### src/rtl/rr_arbiter_5to1_if.sv
// rtl/rr_arbiter_5to1_if.sv - request/grant bundle between five requesters and the arbiter
//
// Purpose: groups the arbiter's request input and its registered grant outputs.
// Signals:
//   req      [4:0]        bit i set = requester i wants the shared mux
//   grant    [4:0]        one-hot grant, all zero when nobody owns the mux
//   sel      [2:0]        mux select, index of the current owner (0..4)
//   valid                 1 while grant is non-zero
//   hold_cnt [HOLD_W-1:0] cycles elapsed in the current grant, starting at 1
// Modports: master = requester side, slave = arbiter side.
interface rr_arbiter_5to1_if #(
  parameter int HOLD_W = 4
);
  logic [4:0]        req;
  logic [4:0]        grant;
  logic [2:0]        sel;
  logic              valid;
  logic [HOLD_W-1:0] hold_cnt;

  modport master (output req, input grant, sel, valid, hold_cnt);
  modport slave  (input req, output grant, sel, valid, hold_cnt);
endinterface

### src/rtl/rr_arbiter_5to1.sv
// rtl/rr_arbiter_5to1.sv - round-robin arbiter for a shared 32-bit 5-to-1 mux
//
// Purpose: picks one of five requesters with a rotating priority pointer and
// drives the registered select, one-hot grant, valid and hold counter. An
// optional hold limit forces a release so no requester can keep the mux.
// Ports:
//   clk_i  clock, all state updates on the rising edge
//   rst_i  synchronous active-high reset
//   bus    rr_arbiter_5to1_if.slave (req in; grant, sel, valid, hold_cnt out)
// Parameters:
//   MAX_HOLD  maximum consecutive cycles of one grant, 0 = unlimited
//   HOLD_W    hold counter width, 2**HOLD_W > MAX_HOLD
module rr_arbiter_5to1 #(
  parameter int MAX_HOLD = 8,
  parameter int HOLD_W   = 4
) (
  input  logic                 clk_i,
  input  logic                 rst_i,
  rr_arbiter_5to1_if.slave     bus
);

  typedef enum logic {IDLE, OWNED} state_t;

  state_t            state_q, state_d;
  logic [2:0]        ptr_q, ptr_d;
  logic [4:0]        grant_q, grant_d;
  logic [2:0]        sel_q, sel_d;
  logic [HOLD_W-1:0] hold_q, hold_d;

  logic              owner_req;
  logic              timeout;
  logic              release_now;
  logic [2:0]        ptr_next;
  logic              found;
  logic [2:0]        win;

  // Circular search starting at p; returns {found, index}. Iterating from the
  // far end and overwriting leaves the first hit in search order.
  function automatic logic [3:0] pick(input logic [2:0] p, input logic [4:0] r);
    logic [3:0] res;
    logic [2:0] c;
    int         s;
    res = 4'b0000;
    for (int i = 4; i >= 0; i--) begin
      s = int'(p) + i;
      if (s >= 5) s = s - 5;
      c = 3'(s);
      if (r[c]) res = {1'b1, c};
    end
    return res;
  endfunction

  always_ff @(posedge clk_i) begin
    if (rst_i) begin
      state_q <= IDLE;
      ptr_q   <= 3'd0;
      grant_q <= 5'b00000;
      sel_q   <= 3'd0;
      hold_q  <= '0;
    end else begin
      state_q <= state_d;
      ptr_q   <= ptr_d;
      grant_q <= grant_d;
      sel_q   <= sel_d;
      hold_q  <= hold_d;
    end
  end

  always_comb begin
    state_d = state_q;
    ptr_d   = ptr_q;
    grant_d = grant_q;
    sel_d   = sel_q;
    hold_d  = hold_q;

    // grant_q is one-hot while owned, so masking avoids indexing req by sel.
    owner_req   = |(bus.req & grant_q);
    timeout     = (MAX_HOLD != 0) && (hold_q == HOLD_W'(MAX_HOLD));
    release_now = (state_q == OWNED) && (!owner_req || timeout);
    ptr_next    = (sel_q == 3'd4) ? 3'd0 : sel_q + 3'd1;

    // On release the handoff search already uses the advanced pointer, which
    // makes a timed-out owner the last candidate.
    {found, win} = pick(release_now ? ptr_next : ptr_q, bus.req);

    unique case (state_q)
      IDLE: begin
        if (found) begin
          state_d = OWNED;
          grant_d = 5'b00001 << win;
          sel_d   = win;
          hold_d  = HOLD_W'(1);
        end
      end
      OWNED: begin
        if (release_now) begin
          ptr_d = ptr_next;
          if (found) begin
            grant_d = 5'b00001 << win;
            sel_d   = win;
            hold_d  = HOLD_W'(1);
          end else begin
            state_d = IDLE;
            grant_d = 5'b00000;
            hold_d  = '0;
          end
        end else if (hold_q != {HOLD_W{1'b1}}) begin
          hold_d = hold_q + HOLD_W'(1);
        end
      end
      default: state_d = IDLE;
    endcase
  end

  assign bus.grant    = grant_q;
  assign bus.sel      = sel_q;
  assign bus.valid    = (state_q == OWNED);
  assign bus.hold_cnt = hold_q;

endmodule

### src/flat_wrapper.sv
// flat-port wrapper written by rule: the top's interface ports become plain ports
module rr_arbiter_5to1_flat 
#(
  parameter int MAX_HOLD = 8,
  parameter int HOLD_W   = 4
)
  (clk_i, rst_i, bus_req, bus_grant, bus_sel, bus_valid, bus_hold_cnt);
  rr_arbiter_5to1_if #(.HOLD_W(HOLD_W)) bus_i ();
  input  logic clk_i;
  input  logic rst_i;
  input wire logic [$bits(bus_i.req)-1:0] bus_req;
  output wire logic [$bits(bus_i.grant)-1:0] bus_grant;
  output wire logic [$bits(bus_i.sel)-1:0] bus_sel;
  output wire logic [$bits(bus_i.valid)-1:0] bus_valid;
  output wire logic [$bits(bus_i.hold_cnt)-1:0] bus_hold_cnt;
  assign bus_i.req = bus_req;
  assign bus_grant = bus_i.grant;
  assign bus_sel = bus_i.sel;
  assign bus_valid = bus_i.valid;
  assign bus_hold_cnt = bus_i.hold_cnt;
  rr_arbiter_5to1 #(.MAX_HOLD(MAX_HOLD), .HOLD_W(HOLD_W)) u_core (.clk_i(clk_i), .rst_i(rst_i), .bus(bus_i));
endmodule
### config.mk
export PLATFORM = ihp-sg13g2
export DESIGN_NAME = rr_arbiter_5to1_flat
export DESIGN_NICKNAME = d
export VERILOG_FILES = /design/src/rtl/rr_arbiter_5to1_if.sv /design/src/rtl/rr_arbiter_5to1.sv /design/src/flat_wrapper.sv
export SDC_FILE = /design/constraint.sdc
export NUM_CORES = 1
export LEC_CHECK = 0
export BUFFER_PORTS_ARGS = -buffer_cell sg13g2_buf_2
export CAP_MARGIN = 20
export CORE_ASPECT_RATIO = 1.1
export CORE_MARGIN = 35
export CORE_UTILIZATION = 53
export CTS_BUF_LIST = sg13g2_buf_2
export CTS_CLUSTER_SIZE = 5
export DETAILED_ROUTE_END_ITERATION = 16
export PLACE_DENSITY_LB_ADDON = 0.15
export SKIP_LAST_GASP = 1
export SLEW_MARGIN = 30
export SYNTH_ARGS = -nofsm -noshare
export SYNTH_HDL_FRONTEND = slang
export SYNTH_SLANG_ARGS = --single-unit
export TNS_END_PERCENT = 50
### constraint.sdc
create_clock -name clk_i -period 2.26 [get_ports clk_i]
set_clock_uncertainty 0.05 [all_clocks]
set_input_delay 0.452 -clock clk_i [delete_from_list [all_inputs] [get_ports clk_i]]
set_output_delay 0.452 -clock clk_i [all_outputs]
set_load 0.01 [all_outputs]
==> summary.md, run 1 <==
| Metric | Value |
|---|---|
| Status | finished, violations left |
| Violated checks | setup timing |
| RR Endpoint | u_core.bus.grant[0] |
| Wire length on Metal4 | approximately 1.1 mm |
| Slew Limit Fails | 0 |
| # port buffers | 19 |
| Vias in the first global route | around 2200 |
| Drt first pass iters | 5 |
| Warnings, synthesis | 1 |
| Routed len/inst | between 20 and 25 um |
| Worst setup SP type | primary input |
| Max-fanout violation count | 0 |
| Max Fanout on Critical Path | 7 |
| Clk sinks | 16 |
| Cell row count | 21 |
| Initial DRC Count | about 210 |
| Die Span Y | roughly 150 um |
| Critical Path RT | 2.28 ns |
| Finished Layout Cells | 374 |
| Clock-pin slew on the worst setup and hold paths | ~0.05 ns |
| Clock latency at the later pin of the worst-skew pair | between 0.15 and 0.2 ns |
| Initial antenna violation count | 0 |
| Hold Path Origin | u_core.bus.grant[3] |
| Drt drc | 0 |
| Setup WS post-layout | -0.01848 ns |
| H-tree levels | 2 |
| Area of the multi-input gates | about 2300 sq um |
| Highest routed metal layer | Metal5 |
| Proportion of layout cells with a drive suffix above 1 | about an eighth |
| Slowest cell delay on critical path | about 0.16 ns |
| Mean post-synth cell area | between 10 and 15 sq um |
| RePlAce Congestion | approximately 0.54 |
| Total track usage | 5.205% |
| Global-route wire length before repair | 13.74 mm |
| Root Buffer | buf_2 |
| Die Span X | between 100 and 150 um |
| Pwr dens | 518.4 nW/um^2 |
| Distinct cell type count after synthesis | 33 |
| Die Area | between 20000 and 25000 sq um |
| Hold worst-path end | u_core.bus.grant[3] |
| Commonest non-fill, non-tap cells in the layout | buf_1 (66), buf_2 (30), a21oi_1 (28) |
| Total vias in the final route | roughly 2500 |
| Leakage power | roughly 120 nW |
| Post-synthesis sequential area ratio | 23.18% |
| HP Class | flip-flop to flip-flop |
| Final Critical Period | approximately 2.3 ns |
| Most common cell after layout, fill and taps aside | buf_1 |
| Initial Util | 56.18% |
| Remaining global-route overflow | 0 |
| Reg2Reg Setup Slack | ~0.040 ns |
| TritonCTS clock tree | done |
| Delay-heaviest family, CP | buffers and inverters |
| CP Class | primary input to flip-flop |
| Register area | about 800 sq um |
| HPWL reported at the end of detailed placement | ~7.5 mm |
| Final-report setup violation count | 2 |
| Final nets | 383 |
| WP buf/inv | 8 |
| Routed length on Metal3 | about 3.7 mm |
| CTS Hold Bufs | 0 |
| Max stage delay cell, worst path | a22oi_1 |
| Worst slew margin | 91.25% |
| Hold Crit Depth | 2 |
| Max Cap Viol | 0 |
| Register bit count reported by yosys | 16 |
| Worst vdd ir | 4.662 mV |
| # diodes | 0 |
| Worst Reg-to-Reg Cells | 15 |
| Crit-path cells | buf_8 > a22oi_1 > nand4_1 > buf_2 > buf_8 > buf_8 > buf_1 > a22oi_1 > o21ai_1 > nand4_1 > buf_2 > nand3b_1 > buf_1 > nor2_1 > a221oi_1 > buf_2 > and4_1 > a21o_1 |
| Clock Tree Buf Depth | 2 |
| Largest net degree at the start of global routing | 9 |
| Post-Syn Area | 3382 sq um |
| CP arrival | 2.30 ns |
| Total CTS buffers | 5 |
| Hold slack | 0.2826 ns |
| Drt via density | 6.735 |
| Number of routed nets with antenna violations | 0 |
| Reg2Reg Launch Point | u_core.bus.grant[0] |
| Num tapcells | 0 |
| Metal2 WL | roughly 4.3 mm |
| DRT Wirelength | 9.164 mm |
| F_max | around 440 MHz |
| Worst slew pin tran | between 0.2 and 0.25 ns |
| Worst Setup End Kind | flip-flop |
| Final Hold Fails | 0 |
| Final Cycle Share | 100.8% |
| Post-place setup slack | -0.2930 ns |
| Area growth syn-to-layout | 25.91% |
| RSZ-0062 raised after global routing | true |
| Fillers | ~350 |
| Placed insts | between 300 and 400 |
| Core area | 6020 sq um |
| I/O Pins | 20 |
| Gate Count Post-Synth | between 200 and 300 |
==> stage by stage <==
step / setup TNS (ns) / total power, mW / cell area, sq um / util (%)
floorplan: -0.04182 / 1.504 / 3542 / -
global placement: -3.075 / 1.946 / 4001 / 66.46
detailed placement: -3.444 / 1.960 / 4001 / 66.46
CTS: 0 / 2.089 / 4079 / 67.75
global route: -0.6083 / 2.357 / 4258 / 70.74
finish: -0.03231 / 2.207 / 4258 / 70.74
==> synth_stat cells, drive strengths merged <==
cell type / instances / share of area [%]
nand2b: 8 / 2.1
mux2: 6 / 3.2
or4: 2 / 0.86
dfrbpq: 16 / 23
buf: 22 / 6.4
nand3b: 1 / 0.38
nor4: 9 / 3.9
o21ai: 19 / 5.1
nor2: 16 / 3.6
nand4: 8 / 2.6
and4: 4 / 1.7
a21oi: 28 / 7.5
nand2: 23 / 4.9
or2: 2 / 0.54
a21o: 10 / 3.8
or3: 3 / 1.1
nor3: 15 / 4.0
a221oi: 12 / 5.2
inv: 11 / 1.8
tiehi: 1 / 0.21
and2: 11 / 3.0
nand3: 23 / 6.2
a22oi: 8 / 2.6
nor2b: 8 / 2.1
xnor2: 2 / 0.86
xor2: 3 / 1.3
and3: 5 / 1.9
==> worst reg2reg max path, stage by stage, from the launching register on <==
cell and delay (ns):
dfrbpq_1 0.24, a22oi_1 0.16, nand4_1 0.07, buf_2 0.10, buf_2 0.10, buf_1 0.10, a21oi_1 0.09, o21ai_1 0.14
nand4_1 0.15, buf_2 0.12, nand3b_1 0.15, nor4_2 0.19, buf_8 0.12, a21o_2 0.13, and3_1 0.12, a21o_1 0.06
==> registers in the layout, summed over array words and instances, names as in the netlist <==
register	flops
u_core.ptr_q	3
u_core.bus.valid	1
u_core.bus.sel	3
u_core.bus.hold_cnt	4
u_core.bus.grant	5
==> timing repair <==
action | in CTS | in global routing
setup buffers | 4 | 7
cloned | 0 | 0
pin swaps | 5 | 15
resized for setup | 0 | 11
setup endpoints to repair | 12 | 12
==> layer usage <==
| metal | track usage [%] | vias to the layer above |
|---|---|---|
| Metal1 | - | 1201 |
| Metal2 | 13.45 | 1128 |
| Metal3 | 7.704 | 182 |
| Metal4 | 0.2924 | 8 |
| Metal5 | 0 | - |
==> power breakdown <==
| part | switching (mW) | internal (mW) | total [mW] |
|---|---|---|---|
| Clock | 0.0604 | 0.0437 | 0.104 |
| Combinational | 0.861 | 0.704 | 1.57 |
| Sequential | 0.0556 | 0.482 | 0.538 |
==> final cells by class <==
class	instances	share of cell area (%)
multi-input combinational	226	54.54
timing repair buffer	100	21.86
sequential	16	18.41
tie	16	2.727
inverter	11	1.406
clock buffer	5	1.065
==> logic make-up (layout without fill, tap and decap cells) <==
group           count (synthesis)  after routing  synth area share, %
flops                          16             16                23.18
buf+inv                        33            116                8.155
compound gates                 77             77                24.13
xor+xnor                        5              5                2.146
mux                             6              6                3.219
simple gates                  138            138                38.95
other cells                     1             16               0.2146
==> worst max-delay path by stage <==
stage | startpoint | to | slack, ns | depth (start not counted)
floorplan | bus_req[0] | u_core.bus.grant[0] | -0.02 | 12
global placement | bus_req[2] | u_core.bus.grant[2] | -0.27 | 14
detailed placement | bus_req[2] | u_core.bus.grant[2] | -0.29 | 14
CTS | bus_req[2] | u_core.bus.grant[2] | 0.003 | 15
global route | bus_req[2] | u_core.bus.grant[1] | -0.09 | 18
finish | bus_req[2] | u_core.bus.grant[0] | -0.02 | 18
Note: power is estimated with default switching activity, not from simulation.
==> inputs of run 2 (changes only) <==
- CORE_MARGIN: 35 -> 25
==> summary.md, run 2 (same netlist as run 1, synthesis figures left out) <==
| Metric | Value |
|---|---|
| Reg2Reg Setup Slack | -0.01 ns |
| Worst Setup End Kind | flip-flop |
| Largest net degree at the start of global routing | 9 |
| Fillers | 333 |
| Die Area | around 17000 sq um |
| H-tree levels | 2 |
| Max Cap Viol | 0 |
| Tot Pwr | 2.181 mW |
| TritonCTS clock tree | done |
| Root Buffer | buf_2 |
| Total CTS buffers | 5 |
| Initial DRC Count | 247 |
| CTS Hold Bufs | 0 |
| Initial antenna violation count | 0 |
| Final Hold Fails | 0 |
| Num tapcells | 0 |
| Worst vdd ir | around 9.6 mV |
| Hold worst-path end | u_core.bus.grant[3] |
| Clock Tree Buf Depth | 2 |
| Setup WS post-layout | -0.06204 ns |
| Final Cycle Share | 102.7% |
| CP arrival | approximately 2.3 ns |
| Area growth syn-to-layout | 25.05% |
| I/O Pins | 20 |
| Total vias in the final route | around 2500 |
| Proportion of layout cells with a drive suffix above 1 | approximately an eighth |
| HPWL reported at the end of detailed placement | between 7 and 8 mm |
| Global-route wire length before repair | between 10 and 15 mm |
| Worst slew pin tran | roughly 0.41 ns |
| Core area | between 5000 and 6000 sq um |
| Hold Crit Depth | 2 |
| Routed len/inst | roughly 24 um |
| RePlAce Congestion | about 0.57 |
| Violated checks | setup timing |
| Critical Path RT | 2.26 ns |
| Seq pwr share | between 20% and 30% |
| Clk sinks | 16 |
| Die Span Y | about 130 um |
| Vias in the first global route | ~2300 |
| Clock latency at the later pin of the worst-skew pair | ~0.19 ns |
| Commonest non-fill, non-tap cells in the layout | buf_1 (68), buf_2 (33), a21oi_1 (27) |
| Final nets | slightly below 400 |
| Leakage power | ~130 nW |
| Max-fanout violation count | 0 |
| Most common cell after layout, fill and taps aside | buf_1 |
| Initial Util | 56.54% |
| Worst Reg-to-Reg Cells | 13 |
| Worst slew margin | a little over four fifths |
| Area of the multi-input gates | around 2300 sq um |
| Total track usage | under 10% |
| Final-report setup violation count | 9 |
| Pint | around 1.2 mW |
| Clock Power Share | between 4 and 5% |
| Register area | approximately 780 sq um |
| Drt via density | ~6.7 |
| Max Fanout on Critical Path | 5 |
| Drt drc | 0 |
| P_sw | around 970 uW |
| Worst setup SP type | primary input |
| Pwr dens | approximately 520 nW/um^2 |
| HP Class | flip-flop to flip-flop |
| Status | finished, violations left |
| Clock-pin slew on the worst setup and hold paths | 0.05 ns |
| DRT Wirelength | ~9.1 mm |
| Gate power share | a little over two thirds |
| # port buffers | 19 |
| F_max | roughly 430 MHz |
| Hold slack | roughly 0.27 ns |
| Cell row count | 21 |
| Final Critical Period | ~2.3 ns |
| Max FFs per register | 5 |
| # diodes | 0 |
| RR Endpoint | u_core.bus.grant[2] |
| Hold Path Origin | u_core.bus.grant[3] |
| Slew Limit Fails | 0 |
| Number of routed nets with antenna violations | 0 |
| Switching part of the total | between 40 and 50% |
| Drt first pass iters | 4 |
| Die Span X | roughly 130 um |
| RSZ-0062 raised after global routing | true |
| Reg2Reg Launch Point | u_core.bus.hold_cnt[3] |
| Remaining global-route overflow | 0 |
| CP Class | primary input to flip-flop |
run 2: worst max-delay path by stage:
stage	start	to	slack, ns	depth (start not counted)
after detailed placement	bus_req[2]	u_core.bus.grant[2]	-0.17	14
after floorplan	bus_req[0]	u_core.bus.grant[0]	-0.02	12
after global placement	bus_req[2]	u_core.bus.grant[2]	-0.21	14
final	bus_req[1]	u_core.bus.hold_cnt[0]	-0.06	17
after global routing	bus_req[1]	u_core.bus.hold_cnt[0]	-0.20	17
after CTS	bus_req[2]	u_core.bus.grant[2]	0.007	14
run 2: power by group through the flow:
| stage | Sequential [mW] | Clock (mW) | Combinational [mW] |
|---|---|---|---|
| 6_report | 0.540 | 0.105 | 1.54 |
| 5_1_grt | 0.546 | 0.122 | 1.69 |
| 4_1_cts | 0.539 | 0.107 | 1.44 |
| 3_5_place_dp | 0.544 | 0 | 1.43 |
| 3_3_place_gp | 0.543 | 0 | 1.41 |
| 2_1_floorplan | 0.525 | 0 | 0.979 |
run 2: layer usage:
layer	track usage [%]	vias to the layer above	routed length, um
Metal4	0.4710	8	1038
Metal2	20.62	1128	4523
Metal3	9.729	166	3473
Metal5	0	-	31
Metal1	-	1214	-
run 2: critical path, stage by stage:
cell and delay, ns:
buf_16 0.06, a22oi_1 0.14, buf_1 0.13, and4_1 0.22, buf_1 0.15, nor3_1 0.08
nor3_1 0.13, a22oi_1 0.08, a21o_1 0.16, buf_1 0.08, nor4_2 0.16, buf_2 0.15
buf_2 0.10, buf_8 0.07, nand2b_1 0.06, nand2_1 0.04, a221oi_1 0.07
run 2: layout make-up:
cell class / instances / area share (%)
multi-input combinational: 226 / 55.13
timing repair buffer: 102 / 21.11
sequential: 16 / 18.53
clock buffer: 5 / 1.073
tie: 16 / 2.746
inverter: 11 / 1.416
run 2: metrics by stage:
stage / cells / setup TNS [ns] / setup WS (ns) / cell area, sq um / utilization (%)
2_1_floorplan: 291 / -0.04182 / -0.02091 / 3542 / -
3_3_place_gp: 363 / -2.131 / -0.2054 / 4039 / 67.52
3_5_place_dp: 363 / -1.763 / -0.1733 / 4039 / 67.52
4_1_cts: 368 / 0 / 0.007368 / 4084 / 68.27
5_1_grt: 376 / -1.896 / -0.1973 / 4229 / 70.70
6_report: 376 / -0.2034 / -0.06204 / 4229 / 70.70
run 2: repair_timing:
| action | in CTS | in global routing |
|---|---|---|
| resized for setup | 0 | 8 |
| setup endpoints to repair | 0 | 13 |
| setup buffers | 0 | 9 |
==> inputs of run 3 (changes only) <==
- ABC_AREA: unset -> 1
- SETUP_SLACK_MARGIN: unset -> 0.4
==> summary.md, run 3 <==
| Metric | Value |
|---|---|
| Setup WS post-layout | -0.02108 ns |
| Max FFs per register | 5 |
| # port buffers | 19 |
| Post-synth top area share | between 30% and 40% |
| Die Span Y | 122.9 um |
| Wire length on Metal4 | ~630 um |
| Largest cells by area after synthesis | dfrbpq_1 (31%), nand2_1 (18%), nand3_1 (9.6%) |
| Top cell by count, worst path | nand2_2 |
| HP Class | flip-flop to flip-flop |
| Post-synthesis sequential area ratio | 30.60% |
| Dominant cell by count in the synthesized netlist | nand2_1 |
| Metal2 WL | between 3 and 4 mm |
| Root Buffer | buf_2 |
| Drt drc | 0 |
| Final-report setup violation count | 2 |
| Final Critical Period | 2.281 ns |
| Worst setup SP type | primary input |
| RSZ-0062 raised after global routing | true |
| Max Cap Viol | 0 |
| Worst Setup End Kind | flip-flop |
| Fin util | between 80% and 90% |
| Routed length on Metal3 | 2.528 mm |
| CTS Hold Bufs | 0 |
| Area growth syn-to-layout | 43.70% |
| Final Cycle Share | 100.9% |
| Die Area | around 14000 sq um |
| Gate Count Post-Synth | ~230 |
| Proportion of layout cells with a drive suffix above 1 | 28.37% |
| Max stage delay cell, worst path | nand3_1 |
| Post-synth top area cell | dfrbpq_1 |
| Most common cell after layout, fill and taps aside | buf_1 |
| Critical Path RT | ~2.3 ns |
| Register bit count reported by yosys | 16 |
| Core area | between 4000 and 5000 sq um |
| RePlAce Congestion | 0.4692 |
| Number of routed nets with antenna violations | 0 |
| Slowest cell delay on critical path | approximately 0.15 ns |
| Routed len/inst | 18.96 um |
| Die Span X | about 120 um |
| Worst slew pin tran | approximately 0.32 ns |
| Clock-pin slew on the worst setup and hold paths | about 0.05 ns |
| Slew Limit Fails | 0 |
| Max-fanout violation count | 0 |
| CP arrival | between 2 and 2.5 ns |
| Status | finished, violations left |
| # diodes | 0 |
| Clock latency at the later pin of the worst-skew pair | ~0.19 ns |
| Max Fanout on Critical Path | 7 |
| Num tapcells | 0 |
| HPWL reported at the end of detailed placement | ~4.6 mm |
| Initial Util | a little under three fifths |
| H-tree levels | 2 |
| Vias in the first global route | approximately 1700 |
| Global-route wire length before repair | ~9.8 mm |
| Final Hold Fails | 0 |
| Highest routed metal layer | Metal5 |
| CP Class | primary input to flip-flop |
| Drt via density | roughly 5.4 |
| TritonCTS clock tree | done |
| Total vias in the final route | about 1900 |
| Total track usage | just under 6% |
| Crit-path cells | buf_16 > nand2_2 > nand2_2 > nor2b_2 > nand2_2 > nand2_2 > nand2_2 > nand2_1 > nand2_1 > nor2_2 > nor2_2 > nor2_1 > nor2_1 > nand2_2 > nand2_2 > nand2_2 > nand2_2 > nor2_2 > nand3_1 > buf_2 > buf_1 > buf_2 > a21oi_2 > nor3_1 |
| Worst slew margin | approximately 87% |
| Remaining global-route overflow | 0 |
| Initial DRC Count | 134 |
| Distinct cell type count after synthesis | 22 |
| Initial antenna violation count | 0 |
| Clk sinks | 16 |
| Mean post-synth cell area | ~11 sq um |
| Clock Tree Buf Depth | 2 |
| I/O Pins | 20 |
| Cell row count | 18 |
| Commonest non-fill, non-tap cells in the layout | buf_1 (70), nand2_1 (44), nand2_2 (39) |
| Final nets | between 300 and 400 |
| Violated checks | setup timing |
| Top FF cell, synth | dfrbpq_1 |
| Post-Syn Area | 2562 sq um |
| WP buf/inv | 4 |
| DRT Wirelength | about 6.6 mm |
| Largest net degree at the start of global routing | 9 |
| Total CTS buffers | 5 |
| Post-synth top cells | nand2_1 (65), nor2_1 (32), nand3_1 (27) |
| F_max | between 400 and 500 MHz |
| Delay-heaviest family, CP | simple AND/OR/NAND/NOR gates |
| Drt first pass iters | 4 |
| Warnings, synthesis | 1 |
## run 3: cell families after synthesis
| logic type | after synthesis | synth area share (%) |
|---|---|---|
| other cells | 1 | 0.2833 |
| simple gates | 158 | 51.42 |
| xor+xnor | 1 | 0.5666 |
| flops | 16 | 30.60 |
| buf+inv | 29 | 6.516 |
| compound gates | 29 | 10.62 |
## run 3: per-layer routing
layer / up-vias / global-route usage (%)
Metal1: 972 / -
Metal2: 801 / 15.76
Metal3: 98 / 8.235
Metal4: 2 / 0
Metal5: - / 0
## run 3: tightest hold or removal path, stage by stage, from the launching register on
cell	delay [ns]
dfrbpq_1	0.20
nand2_1	0.04
nand2_1	0.05
## run 3: path summary, 6_finish.rpt
check | from | end | slack (ns) | cells after the start
setup / recovery | bus_req[0] | u_core.bus.hold_cnt[3] | -0.02 | 24
hold / removal | u_core.bus.grant[3] | u_core.bus.grant[3] | 0.27 | 2
setup reg to reg | u_core.bus.grant[0] | u_core.bus.hold_cnt[3] | 0.09 | 23
hold reg to reg | u_core.bus.grant[3] | u_core.bus.grant[3] | 0.27 | 2
## run 3: cell type report
type,instances,area (sq um)
inverters,28,165.1
tie cells,16,116.1
fillers,196,792.9
clock buffers,5,45.36
multi-input cells,188,1740
repair buffers,96,831.0
flip-flops and latches,16,783.8
## run 3: repair_timing
item / CTS / global route
setup buffers: 11 / 18
setup endpoints to repair: 13 / 13
gates cloned: 0 / 0
endpoints found under the hold margin: 0 / 0
pin swaps: 8 / 20
gates resized for setup: 16 / 22
## run 3: per-stage QoR
stage	cells	setup TNS (ns)	cell area, sq um	worst slack, ns	hold WS (ns)
2_1_floorplan	249	0	2713	0.2172	0.2550
3_5_place_dp	315	-0.7678	3226	-0.1004	0.2530
3_3_place_gp	315	-0.3425	3226	-0.06904	0.2537
6_report	349	-0.02228	3681	-0.02108	0.2735
4_1_cts	331	0	3462	0.1324	0.2743
5_1_grt	349	-1.621	3681	-0.1768	0.3025
Power of run 3 is left out: the tool's default activity adds up to more than one toggle a clock period on the data nets, which glitch-free logic cannot reach.
